`config.mk`:
```
export PLATFORM = ihp-sg13g2
export DESIGN_NAME = xalu_sched
export DESIGN_NICKNAME = d
export VERILOG_FILES = /design/src/rtl/xalu_sched.sv
export SDC_FILE = /design/constraint.sdc
export NUM_CORES = 1
export LEC_CHECK = 0
export BUFFER_PORTS_ARGS = -buffer_cell sg13g2_buf_4
export CORE_ASPECT_RATIO = 1.5
export CORE_MARGIN = 20
export CORE_UTILIZATION = 60
export CTS_CLUSTER_SIZE = 6
export DETAILED_ROUTE_END_ITERATION = 10
export GPL_ROUTABILITY_DRIVEN = 0
export GPL_TIMING_DRIVEN = 0
export PLACE_DENSITY = 0.87
export SKIP_LAST_GASP = 1
export SLEW_MARGIN = 20
export SYNTH_ARGS = -nofsm -noshare
export SYNTH_HDL_FRONTEND = slang
export SYNTH_SLANG_ARGS = --single-unit
export TNS_END_PERCENT = 10
```
`constraint.sdc`:
```
create_clock -name Clock -period 3.95 [get_ports Clock]
set_input_delay 0.5925 -clock Clock [delete_from_list [all_inputs] [get_ports Clock]]
set_output_delay 0.5925 -clock Clock [all_outputs]
set_load 0.05 [all_outputs]
```
`src/rtl/xalu_sched.sv`:
```
// xalu_sched -- issue scheduler in front of the HI/LO multiply/divide unit.
//
// Accepts mult/multu/div/divu/mthi/mtlo requests from the pipeline, holds
// at most one of them in a pending buffer while the unit is occupied, and
// issues them to the unit as a registered one-cycle Start pulse. mfhi/mflo
// are granted only when the unit is idle with nothing queued. A watchdog
// aborts a unit that stays busy too long and raises a sticky Error.
//
// Ports
//   Clock, Reset       rising-edge clock, synchronous active-high reset
//   Req, ReqOp         request strobe and op (0-5 unit ops, 6 mfhi, 7 mflo)
//   ReqA, ReqB         operands (rs, rt)
//   Flush              drop the buffered request, ignore Req this cycle
//   XBusy              busy flag from the multiply/divide unit
//   Start, XALUOp,     registered issue to the unit
//   XA, XB
//   Stall              request not accepted this cycle (combinational)
//   ReadValid, ReadSel mfhi/mflo granted; 0 = HI, 1 = LO (combinational)
//   Error              sticky watchdog error
//   DoneCnt            completed unit operations, wraps at 16 bits
module xalu_sched (
    input  logic        Clock,
    input  logic        Reset,
    input  logic        Req,
    input  logic [2:0]  ReqOp,
    input  logic [31:0] ReqA,
    input  logic [31:0] ReqB,
    input  logic        Flush,
    input  logic        XBusy,
    output logic        Start,
    output logic [2:0]  XALUOp,
    output logic [31:0] XA,
    output logic [31:0] XB,
    output logic        Stall,
    output logic        ReadValid,
    output logic        ReadSel,
    output logic        Error,
    output logic [15:0] DoneCnt
);

    typedef enum logic [1:0] {IDLE, START, BUSY} state_t;

    state_t      state;
    logic        pend_v;
    logic [2:0]  pend_op;
    logic [31:0] pend_a;
    logic [31:0] pend_b;
    logic [3:0]  wd;

    logic is_read, req_live, acc_xop, acc_read;
    logic busy_done, wd_trip, to_idle, issue_pend, issue_new;

    always_comb begin
        is_read  = ReqOp[2] & ReqOp[1];
        req_live = Req & ~Flush & ~Reset;
        acc_xop  = req_live & ~is_read & ~pend_v;
        // With the unit idle and nothing pending, a read op can never coincide
        // with an issue on the same edge, so no extra issue term is needed.
        acc_read = req_live & is_read & (state == IDLE) & ~pend_v;

        Stall     = req_live & ~(acc_xop | acc_read);
        ReadValid = acc_read;
        ReadSel   = ReqOp[0];

        // wd == 0 marks the first BUSY cycle; XBusy is ignored there because
        // the unit may not have raised it yet.
        busy_done = (state == BUSY) & (wd != 4'd0) & ~XBusy;
        wd_trip   = (state == BUSY) & ~busy_done & (wd == 4'd14);
        // mthi/mtlo (op bit 2 set) take no unit time
        to_idle   = ((state == START) & XALUOp[2]) | busy_done | wd_trip;

        // A pending entry goes out on the edge the state returns to IDLE, or
        // from IDLE if it was buffered on that same returning edge.
        issue_pend = pend_v & ~Flush & ((state == IDLE) | to_idle);
        issue_new  = acc_xop & (state == IDLE);
    end

    always_ff @(posedge Clock) begin
        if (Reset) begin
            state   <= IDLE;
            pend_v  <= 1'b0;
            pend_op <= 3'd0;
            pend_a  <= 32'd0;
            pend_b  <= 32'd0;
            wd      <= 4'd0;
            Start   <= 1'b0;
            XALUOp  <= 3'd0;
            XA      <= 32'd0;
            XB      <= 32'd0;
            Error   <= 1'b0;
            DoneCnt <= 16'd0;
        end else begin
            Start <= issue_pend | issue_new;

            if (issue_pend) begin
                XALUOp <= pend_op;
                XA     <= pend_a;
                XB     <= pend_b;
            end else if (issue_new) begin
                XALUOp <= ReqOp;
                XA     <= ReqA;
                XB     <= ReqB;
            end

            if (issue_pend | issue_new) begin
                state <= START;
            end else begin
                case (state)
                    START:   state <= XALUOp[2] ? IDLE : BUSY;
                    BUSY:    if (busy_done | wd_trip) state <= IDLE;
                    default: state <= IDLE;
                endcase
            end

            if ((state == BUSY) & ~busy_done & ~wd_trip)
                wd <= wd + 4'd1;
            else
                wd <= 4'd0;

            if (wd_trip)
                Error <= 1'b1;

            if (busy_done)
                DoneCnt <= DoneCnt + 16'd1;

            if (Flush | issue_pend) begin
                pend_v <= 1'b0;
            end else if (acc_xop & (state != IDLE)) begin
                pend_v  <= 1'b1;
                pend_op <= ReqOp;
                pend_a  <= ReqA;
                pend_b  <= ReqB;
            end
        end
    end

endmodule

```
# Word-level counts from Yosys, hierarchy flattened
# Index checks and enable logic that the tools add are counted.
# totals
register_bits,159
out_inout_bits,88
# classes
add_sub_neg,2
n_eq_ne,5
n_mux,10
n_bitwise,36
reduce_logical,8
# ops
operator,n
$mux 32,4
$and 1x1->1,19
$add 16x1->16 const B,1
$not 1->1,10
$or 1x1->1,7
$mux 3,2
$reduce_or 2->1,3
$add 4x1->4 const B,1
$eq 4x4->1 const B,1
$mux 2,2
$pmux 2 s2,1
$reduce_bool 2->1,2
$reduce_bool 4->1,1
$ne 3x1->1 const B,1
$eq 2x1->1 const B,1
$eq 2x2->1 const B,1
$logic_not 2->1,1
$ne 2x1->1 const B,1
$reduce_and 2->1,1
$mux 1,1

# Longest topological paths before layout
# Gate-level depths: netlist of run 1.
# logic_depth
ltp_word,12
mapped_depth,9
ltp_nobuf,5

# Worst setup path after synthesis of run 1
# No wires, ideal clock.
# synth_path
path_kind,input -> output
startpoint,input Reset
endpoint,output ReadValid
arrival_ps,1230
required_time_ps,3357
path_slack_ps,2127
path_stages,4
path_buffers,1
cell_sequence,buf_2 -> nor2_1 -> and2_1 -> and4_1
# synth_via
elab_chain_cells,5
# synth_lines
item,line,source
"start, declared",23,"input logic Reset,"
$not 1->1,55,req_live = Req & ~Flush & ~Reset;
$and 1x1->1,55,
$and 1x1->1 (3 in a row),59,acc_read = req_live & is_read & (state == IDLE) & ~pend_v;
"end, declared",35,"output logic ReadValid,"
# No other way between the ends.

# Final worst setup path of run 1
# layout_path
startpoint,register wd[0]
endpoint,register XA[20]
# layout_via
elab_chain_cells,10
word_cells_on_any_way,13
classes_between,eq/ne (1); mux (1); bitwise (9); reduce/logical (2)
# layout_lines
item,line,source
"start, declared",48,logic [3:0] wd;
"start signal, assigned",116,wd <= wd + 4'd1;
$reduce_bool 4->1,67,busy_done = (state == BUSY) & (wd != 4'd0) & ~XBusy;
$and 1x1->1 (2 in a row),67,
$not 1->1,68,wd_trip = (state == BUSY) & ~busy_done & (wd == 4'd14);
$and 1x1->1 (2 in a row),68,
$or 1x1->1 (*),70,to_idle = ((state == START) & XALUOp[2]) | busy_done | wd_trip;
$or 1x1->1 (*),74,issue_pend = pend_v & ~Flush & ((state == IDLE) | to_idle);
$and 1x1->1 (*),74,
$mux 32 or $reduce_bool 2->1 (tied branches),-,
"end signal, assigned",97,XA <= pend_a;
"end signal, assigned",101,XA <= ReqA;
"end, declared",32,"output logic [31:0] XA,"
# Every way passes the cells marked *; elsewhere a longest branch is shown, timed or not.
# A chain may end at the register's enable or synchronous reset.

==> out/results.ini, run 1 <==
[grt]
grt_use_metal4_pct=0
grt_pass1_wl_um=46200
grt_max_degree=17
grt_overflow=0
grt.busiest_layer=Metal2
global_route.usage.metal3_pct=16.0
grt_util_metal2_pct=29.2
grt_pass1_vias=6328
antenna_found_initial=0
grt_use_total_pct=11.0

[yosys]
synth_area_leader_cell=dfrbpq_1
syn_area_per_cell_um2=19.3
synth_area_mm2=0.0141
syn_inst=732
ys_warn_count=1
synth_most_common_cell=dfrbpq_1
yosys-top-cells-count=dfrbpq_1, nand2_1, mux2_1
ys_types=30
ys_seq_area_share_pct=55.1
yosys-top-cells-area=dfrbpq_1, mux2_1, nand2_1
ys_ff_latch=159
post-synth-top-area-fraction_pct=55.1
synth-main-ff-cell=dfrbpq_1

[run]
cap_violations=0

[setup_path]
ff2ff_path_depth=11
crit_path_end=XA[20]$_SDFFE_PP0P_
slowest_stage=a221oi_1
cp-start-kind=register
crit_type=register to register
path_cells=buf_8 -> or3_1 -> a221oi_1 -> a221oi_1 -> buf_4 -> buf_16 -> buf_1 -> buf_8 -> buf_1 -> mux2_1 -> nor2b_1
cp.required_ns=4.19
rr_endpoint=XA[20]$_SDFFE_PP0P_
rr_startpoint=wd[0]$_SDFF_PP0_
cp_max_fo=8
slowest_delay_ns=0.29
crit_arrival_ns=2.31
rrSetupSlack_ns=1.87
cp-startpoint=wd[0]$_SDFF_PP0_
cp-end-kind=register

[timing]
drv_fanout=1
fin_setup_tns_ns=0
drv_slew=0
rsz0062_at_grt=false
finClkSkew_ns=0.00393
relSlewSlack_pct=87.3
worstMarginPinSlew_ns=0.317
min_period_ns=2.08
min_period_over_period_pct=52.6
hold_viol_final=0
fmax_ghz=0.482
setup_violations=0

[cts]
htree_num_levels=5
clock-root-buffer=buf_8
clock-sinks=159
cts.reportedPaths.clkPinSlew_ns=0.03
clk_latency_ns=0.36
post_cts_resized=0
cts_tree=built
clk_path_buf_depth=3
holdBufCountCts=0
cts_buffers=49
postCtsSetupRepairBufs=0

[outcome]
violations=max-fanout violations
status=finished with violations

[power]
clkPwrFrac_pct=41.4
total_leakage_power_nw=392
switching_share_pct=15.8
combPwrFrac_pct=5.5
p_switching_uw=664
peakVddDrop_uv=4510
power_density_mw_per_mm2=215
power_frac_seq_pct=53.0
internal_power_mw=3.52

[placement]
dp_cells=1096
dp_hpwl_um=23200
portBuffers=158

[worst_hold_path]
hp-class=register to register

[layout]
final_core_util_pct=84.1
fillers=818
drive_gt1_share_pct=20.2
diodes=0
multiInputGateArea_mm2=0.00571
area_growth_pct=37.5
fin_nets=1219
final-seq-area_mm2=0.00779
instances_no_fill=1146

[floorplan]
dieWidth_um=165
core_area_mm2=0.0231
dieHeight_um=228
initial_core_util_pct=61.2
die_area_mm2=0.0377
rows=49
ioPinCount=160
taps=0

[route]
wl_metal3_um=12400
via_count=6147
drc=0
drt_wl_total_um=30400
dr.pass1.iters=4
detail-route-antenna-nets=0
drt-metal2-wl_um=16900
avgViaCountPerCell=5.36
drtIter0Drc=409
wl_metal4_um=1070
wl_per_cell_um=26.5

[final cells by class]
cell class	instances	area share, %
clock inverter	1	0.0280
timing repair buffer	206	13.6
tie	159	5.94
inverter	8	0.224
sequential	159	40.1
multi-input combinational	508	29.4
clock buffer	49	7.74
buffer	56	3.04
[cells by family (layout without fill, tap and decap cells)]
| logic type | Yosys count | in the layout | synth area share [%] |
|---|---|---|---|
| buffers and inverters | 64 | 320 | 4.49 |
| other | 1 | 159 | 0.0513 |
| XOR/XNOR | 15 | 15 | 1.54 |
| AO/OA/AOI/OAI | 80 | 80 | 5.23 |
| AND/OR/NAND/NOR | 279 | 279 | 16.4 |
| multiplexers | 134 | 134 | 17.2 |
| flip-flops | 159 | 159 | 55.1 |
[critical path, delay by kind of cell (launching register included)]
kind                   cells  cell delay [ns]
buffers and inverters      6             0.88
AOI/OAI and AO/OA          2             0.44
and+or+nand+nor            2             0.25
muxes                      1             0.19
DFF                        1             0.18
[registers in the layout, indices dropped and copies added, names as in the netlist, 2 cells and up]
| register | count |
|---|---|
| XA | 32 |
| XB | 32 |
| pend_a | 32 |
| pend_b | 32 |
| DoneCnt | 16 |
| wd | 4 |
| XALUOp | 3 |
| pend_op | 3 |
| state | 2 |
[power by group through the flow]
stage | clock network [mW] | registers (mW) | logic (mW)
2_1_floorplan | 0 | 2.27 | 0.0999
5_1_grt | 1.82 | 2.22 | 0.249
3_3_place_gp | 0 | 2.24 | 0.216
3_5_place_dp | 0 | 2.24 | 0.227
4_1_cts | 1.74 | 2.22 | 0.229
6_report | 1.74 | 2.22 | 0.232
[layout by cell type (no fill, tap or decap), types with 4 or more instances in the layout]
cell type and count:
inv_1 9, nand3b_1 4, nor2_1 23, buf_1 80, tiehi 159, nand2_1 142
a21oi_1 70, buf_8 38, nand3_1 4, xnor2_1 5, buf_2 12, nor2b_1 74
buf_4 164, and2_1 8, xor2_1 10, mux2_1 134, dfrbpq_1 159, o21ai_1 6
buf_16 17, and4_1 5, nand4_1 7
[stage by stage]
stage	hold WS [ns]	power (mW)	setup slack, ns	instance area, µm²
2_1_floorplan	0.274	2.37	2.13	15300
3_3_place_gp	0.286	2.45	1.99	17600
3_5_place_dp	0.288	2.47	1.57	17900
4_1_cts	0.295	4.19	1.86	19400
5_1_grt	0.307	4.29	1.71	19400
6_report	0.295	4.19	1.87	19400
[worst min-delay path by stage]
stage | from | end | slack (ns) | depth (start not counted)
floorplan | pend_op[2]$_SDFFE_PP0P_ | XALUOp[2]$_SDFFE_PP0P_ | 0.27 | 2
global placement | pend_b[31]$_SDFFE_PP0P_ | pend_b[31]$_SDFFE_PP0P_ | 0.29 | 2
detailed placement | pend_b[11]$_SDFFE_PP0P_ | pend_b[11]$_SDFFE_PP0P_ | 0.29 | 2
CTS | pend_b[11]$_SDFFE_PP0P_ | pend_b[11]$_SDFFE_PP0P_ | 0.30 | 2
global route | pend_b[0]$_SDFFE_PP0P_ | pend_b[0]$_SDFFE_PP0P_ | 0.31 | 2
finish | pend_b[2]$_SDFFE_PP0P_ | pend_b[2]$_SDFFE_PP0P_ | 0.29 | 2
[layer usage]
layer   part of all wire [%]  vias to the layer above
Metal3                    41                      158
Metal1                     -                     3270
Metal2                    56                     2719
Metal5                     0                        -
Metal4                   3.5                        0
(Power assumes the default switching activity.)
==> run 2, diff against run 1 <==
CORE_UTILIZATION = 50   (was 60)
PLACE_DENSITY = 0.78   (was 0.87)
clock period = 1.82 ns   (was 3.95 ns; I/O delays follow)
==> out/results.ini, run 2 (synthesis gave the netlist of run 1 again) <==
[cts]
clk_latency_ns=0.36  ; about the same
clock-root-buffer=buf_8
clock-sinks=159  ; unchanged
htree_num_levels=5  ; unchanged
cts_buffers=49  ; unchanged
cts.reportedPaths.clkPinSlew_ns=0.03  ; about the same
clk_path_buf_depth=3  ; unchanged
holdBufCountCts=0  ; unchanged
cts_tree=built

[floorplan]
rows=53  ; +8.2%
die_area_mm2=0.0436  ; +16%
taps=0  ; unchanged
dieHeight_um=246  ; +7.9%
dieWidth_um=177  ; +7.2%
initial_core_util_pct=51.6  ; -9.6 points
core_area_mm2=0.0274  ; +19%
ioPinCount=160  ; unchanged

[route]
detail-route-antenna-nets=0  ; unchanged
dr.pass1.iters=5  ; +1
wl_metal4_um=903  ; -16%
drt_wl_total_um=30000  ; -1.3%
via_count=6103  ; -0.72%
wl_per_cell_um=26.1  ; -1.7%
drtIter0Drc=295  ; -28%
wl_metal3_um=12000  ; -3.3%
avgViaCountPerCell=5.31  ; -1.1%
top_layer=Metal4
drt-metal2-wl_um=17100  ; +1.0%
drc=0  ; unchanged

[setup_path]
path_cells=buf_8 -> buf_1 -> nand2b_1 -> a221oi_1 -> buf_4 -> buf_4 -> buf_4 -> buf_1 -> mux2_1 -> nor2b_1
cp-start-kind=register
slowest_stage=buf_1
cp-end-kind=register
crit_type=register to register
cp_common_cell=buf_4
cp.required_ns=2.07  ; -2.12 ns
slowest_delay_ns=0.24  ; -0.05 ns
crit_arrival_ns=1.99  ; -0.32 ns
cp_max_fo=8  ; unchanged

[placement]
portBuffers=158  ; unchanged
dp_hpwl_um=23300  ; +0.63%
preCtsSetupSlack_ns=-0.305  ; -1.87 ns
dp_cells=1096  ; unchanged
placed_area_mm2=0.0179  ; unchanged

[power]
power_density_mw_per_mm2=466  ; +120%
peakVddDrop_uv=5000  ; +11%
power_mw=9.11  ; +120%
total_leakage_power_nw=641  ; +64%

[timing]
hold-worst-slack_ns=0.0817  ; -0.213 ns
setup_ws_ns=0.0743  ; -1.80 ns
min_period_over_period_pct=95.9  ; +43 points
worstMarginPinSlew_ns=0.299  ; -0.0182 ns
setup_violations=0  ; unchanged
rsz0062_at_grt=true
min_period_ns=1.75  ; -0.330 ns
fmax_ghz=0.573  ; +19%
drv_fanout=1  ; unchanged
drv_slew=0  ; unchanged
relSlewSlack_pct=88.1  ; +0.72 points
hold_viol_final=0  ; unchanged
fin_setup_tns_ns=0  ; unchanged
finClkSkew_ns=0.00595  ; +0.00201 ns

[grt]
grt_pass1_vias=6360  ; +0.51%
grt_overflow=0  ; unchanged
grt_max_degree=17  ; unchanged
grt_pass1_wl_um=46000  ; -0.40%
grt_use_total_pct=9.37  ; -1.6 points
antenna_found_initial=0  ; unchanged

[layout]
fin_nets=1223  ; +0.33%
instances_no_fill=1150  ; +0.35%
fin_area_mm2=0.0195  ; +0.52%
final_core_util_pct=71.3  ; -13 points
diodes=0  ; unchanged
layout_common_cells=buf_4, dfrbpq_1, tiehi
fillers=1241  ; +52%
final_common_cell=buf_4
drive_gt1_share_pct=21.2  ; +0.97 points
area_growth_pct=38.2

[outcome]
status=finished with violations
violations=max-fanout violations

[run]
cap_violations=0  ; unchanged

[worst_hold_path]
hp-class=input pin to register

run 2: area by class of cell:
class	instances	area, µm²	area share (%)
Buffer	56	597	3.06
Clock buffer	49	1500	7.70
Clock inverter	1	5.44	0.0279
Inverter	8	43.5	0.223
Multi-Input combinational cell	508	5710	29.2
Sequential cell	159	7790	39.9
Tie cell	159	1150	5.91
Timing Repair Buffer	210	2730	14.0
run 2: per-layer routing:
metal | global-route usage [%] | up-vias
Metal3 | 13.2 | 123
Metal4 | 0.194 | 0
Metal5 | 0 | -
Metal2 | 25.4 | 2708
Metal1 | - | 3272
run 2: timing repair:
action,4_1_cts,5_1_grt
hold endpoints to repair,0,0
gates cloned,0,0
setup buffers,2,2
endpoints found under the setup margin,18,68
pin swaps,1,1
gates resized for setup,9,8
run 2: worst max-delay path, delay by kind of cell, from the launching register on:
family,cells,cell delay (ns)
flops,1,0.18
compound gates,1,0.19
simple gates,2,0.21
mux,1,0.22
buf+inv,6,0.83
run 2: worst paths after layout:
path | slack (ns) | endpoint | start | cells after the start
setup / recovery | 0.07 | XA[3]$_SDFFE_PP0P_ | state[1]$_SDFFE_PP0P_ | 10
hold / removal | 0.08 | pend_a[11]$_SDFFE_PP0P_ | ReqA[11] | 3
setup reg to reg | 0.07 | XA[3]$_SDFFE_PP0P_ | state[1]$_SDFFE_PP0P_ | 10
hold reg to reg | 0.30 | pend_a[22]$_SDFFE_PP0P_ | pend_a[22]$_SDFFE_PP0P_ | 2
run 2: power by group:
group | internal [mW] | total [mW] | switching [mW]
registers | 4.80 | 4.82 | 0.0185
clock network | 2.61 | 3.80 | 1.19
logic | 0.247 | 0.501 | 0.254
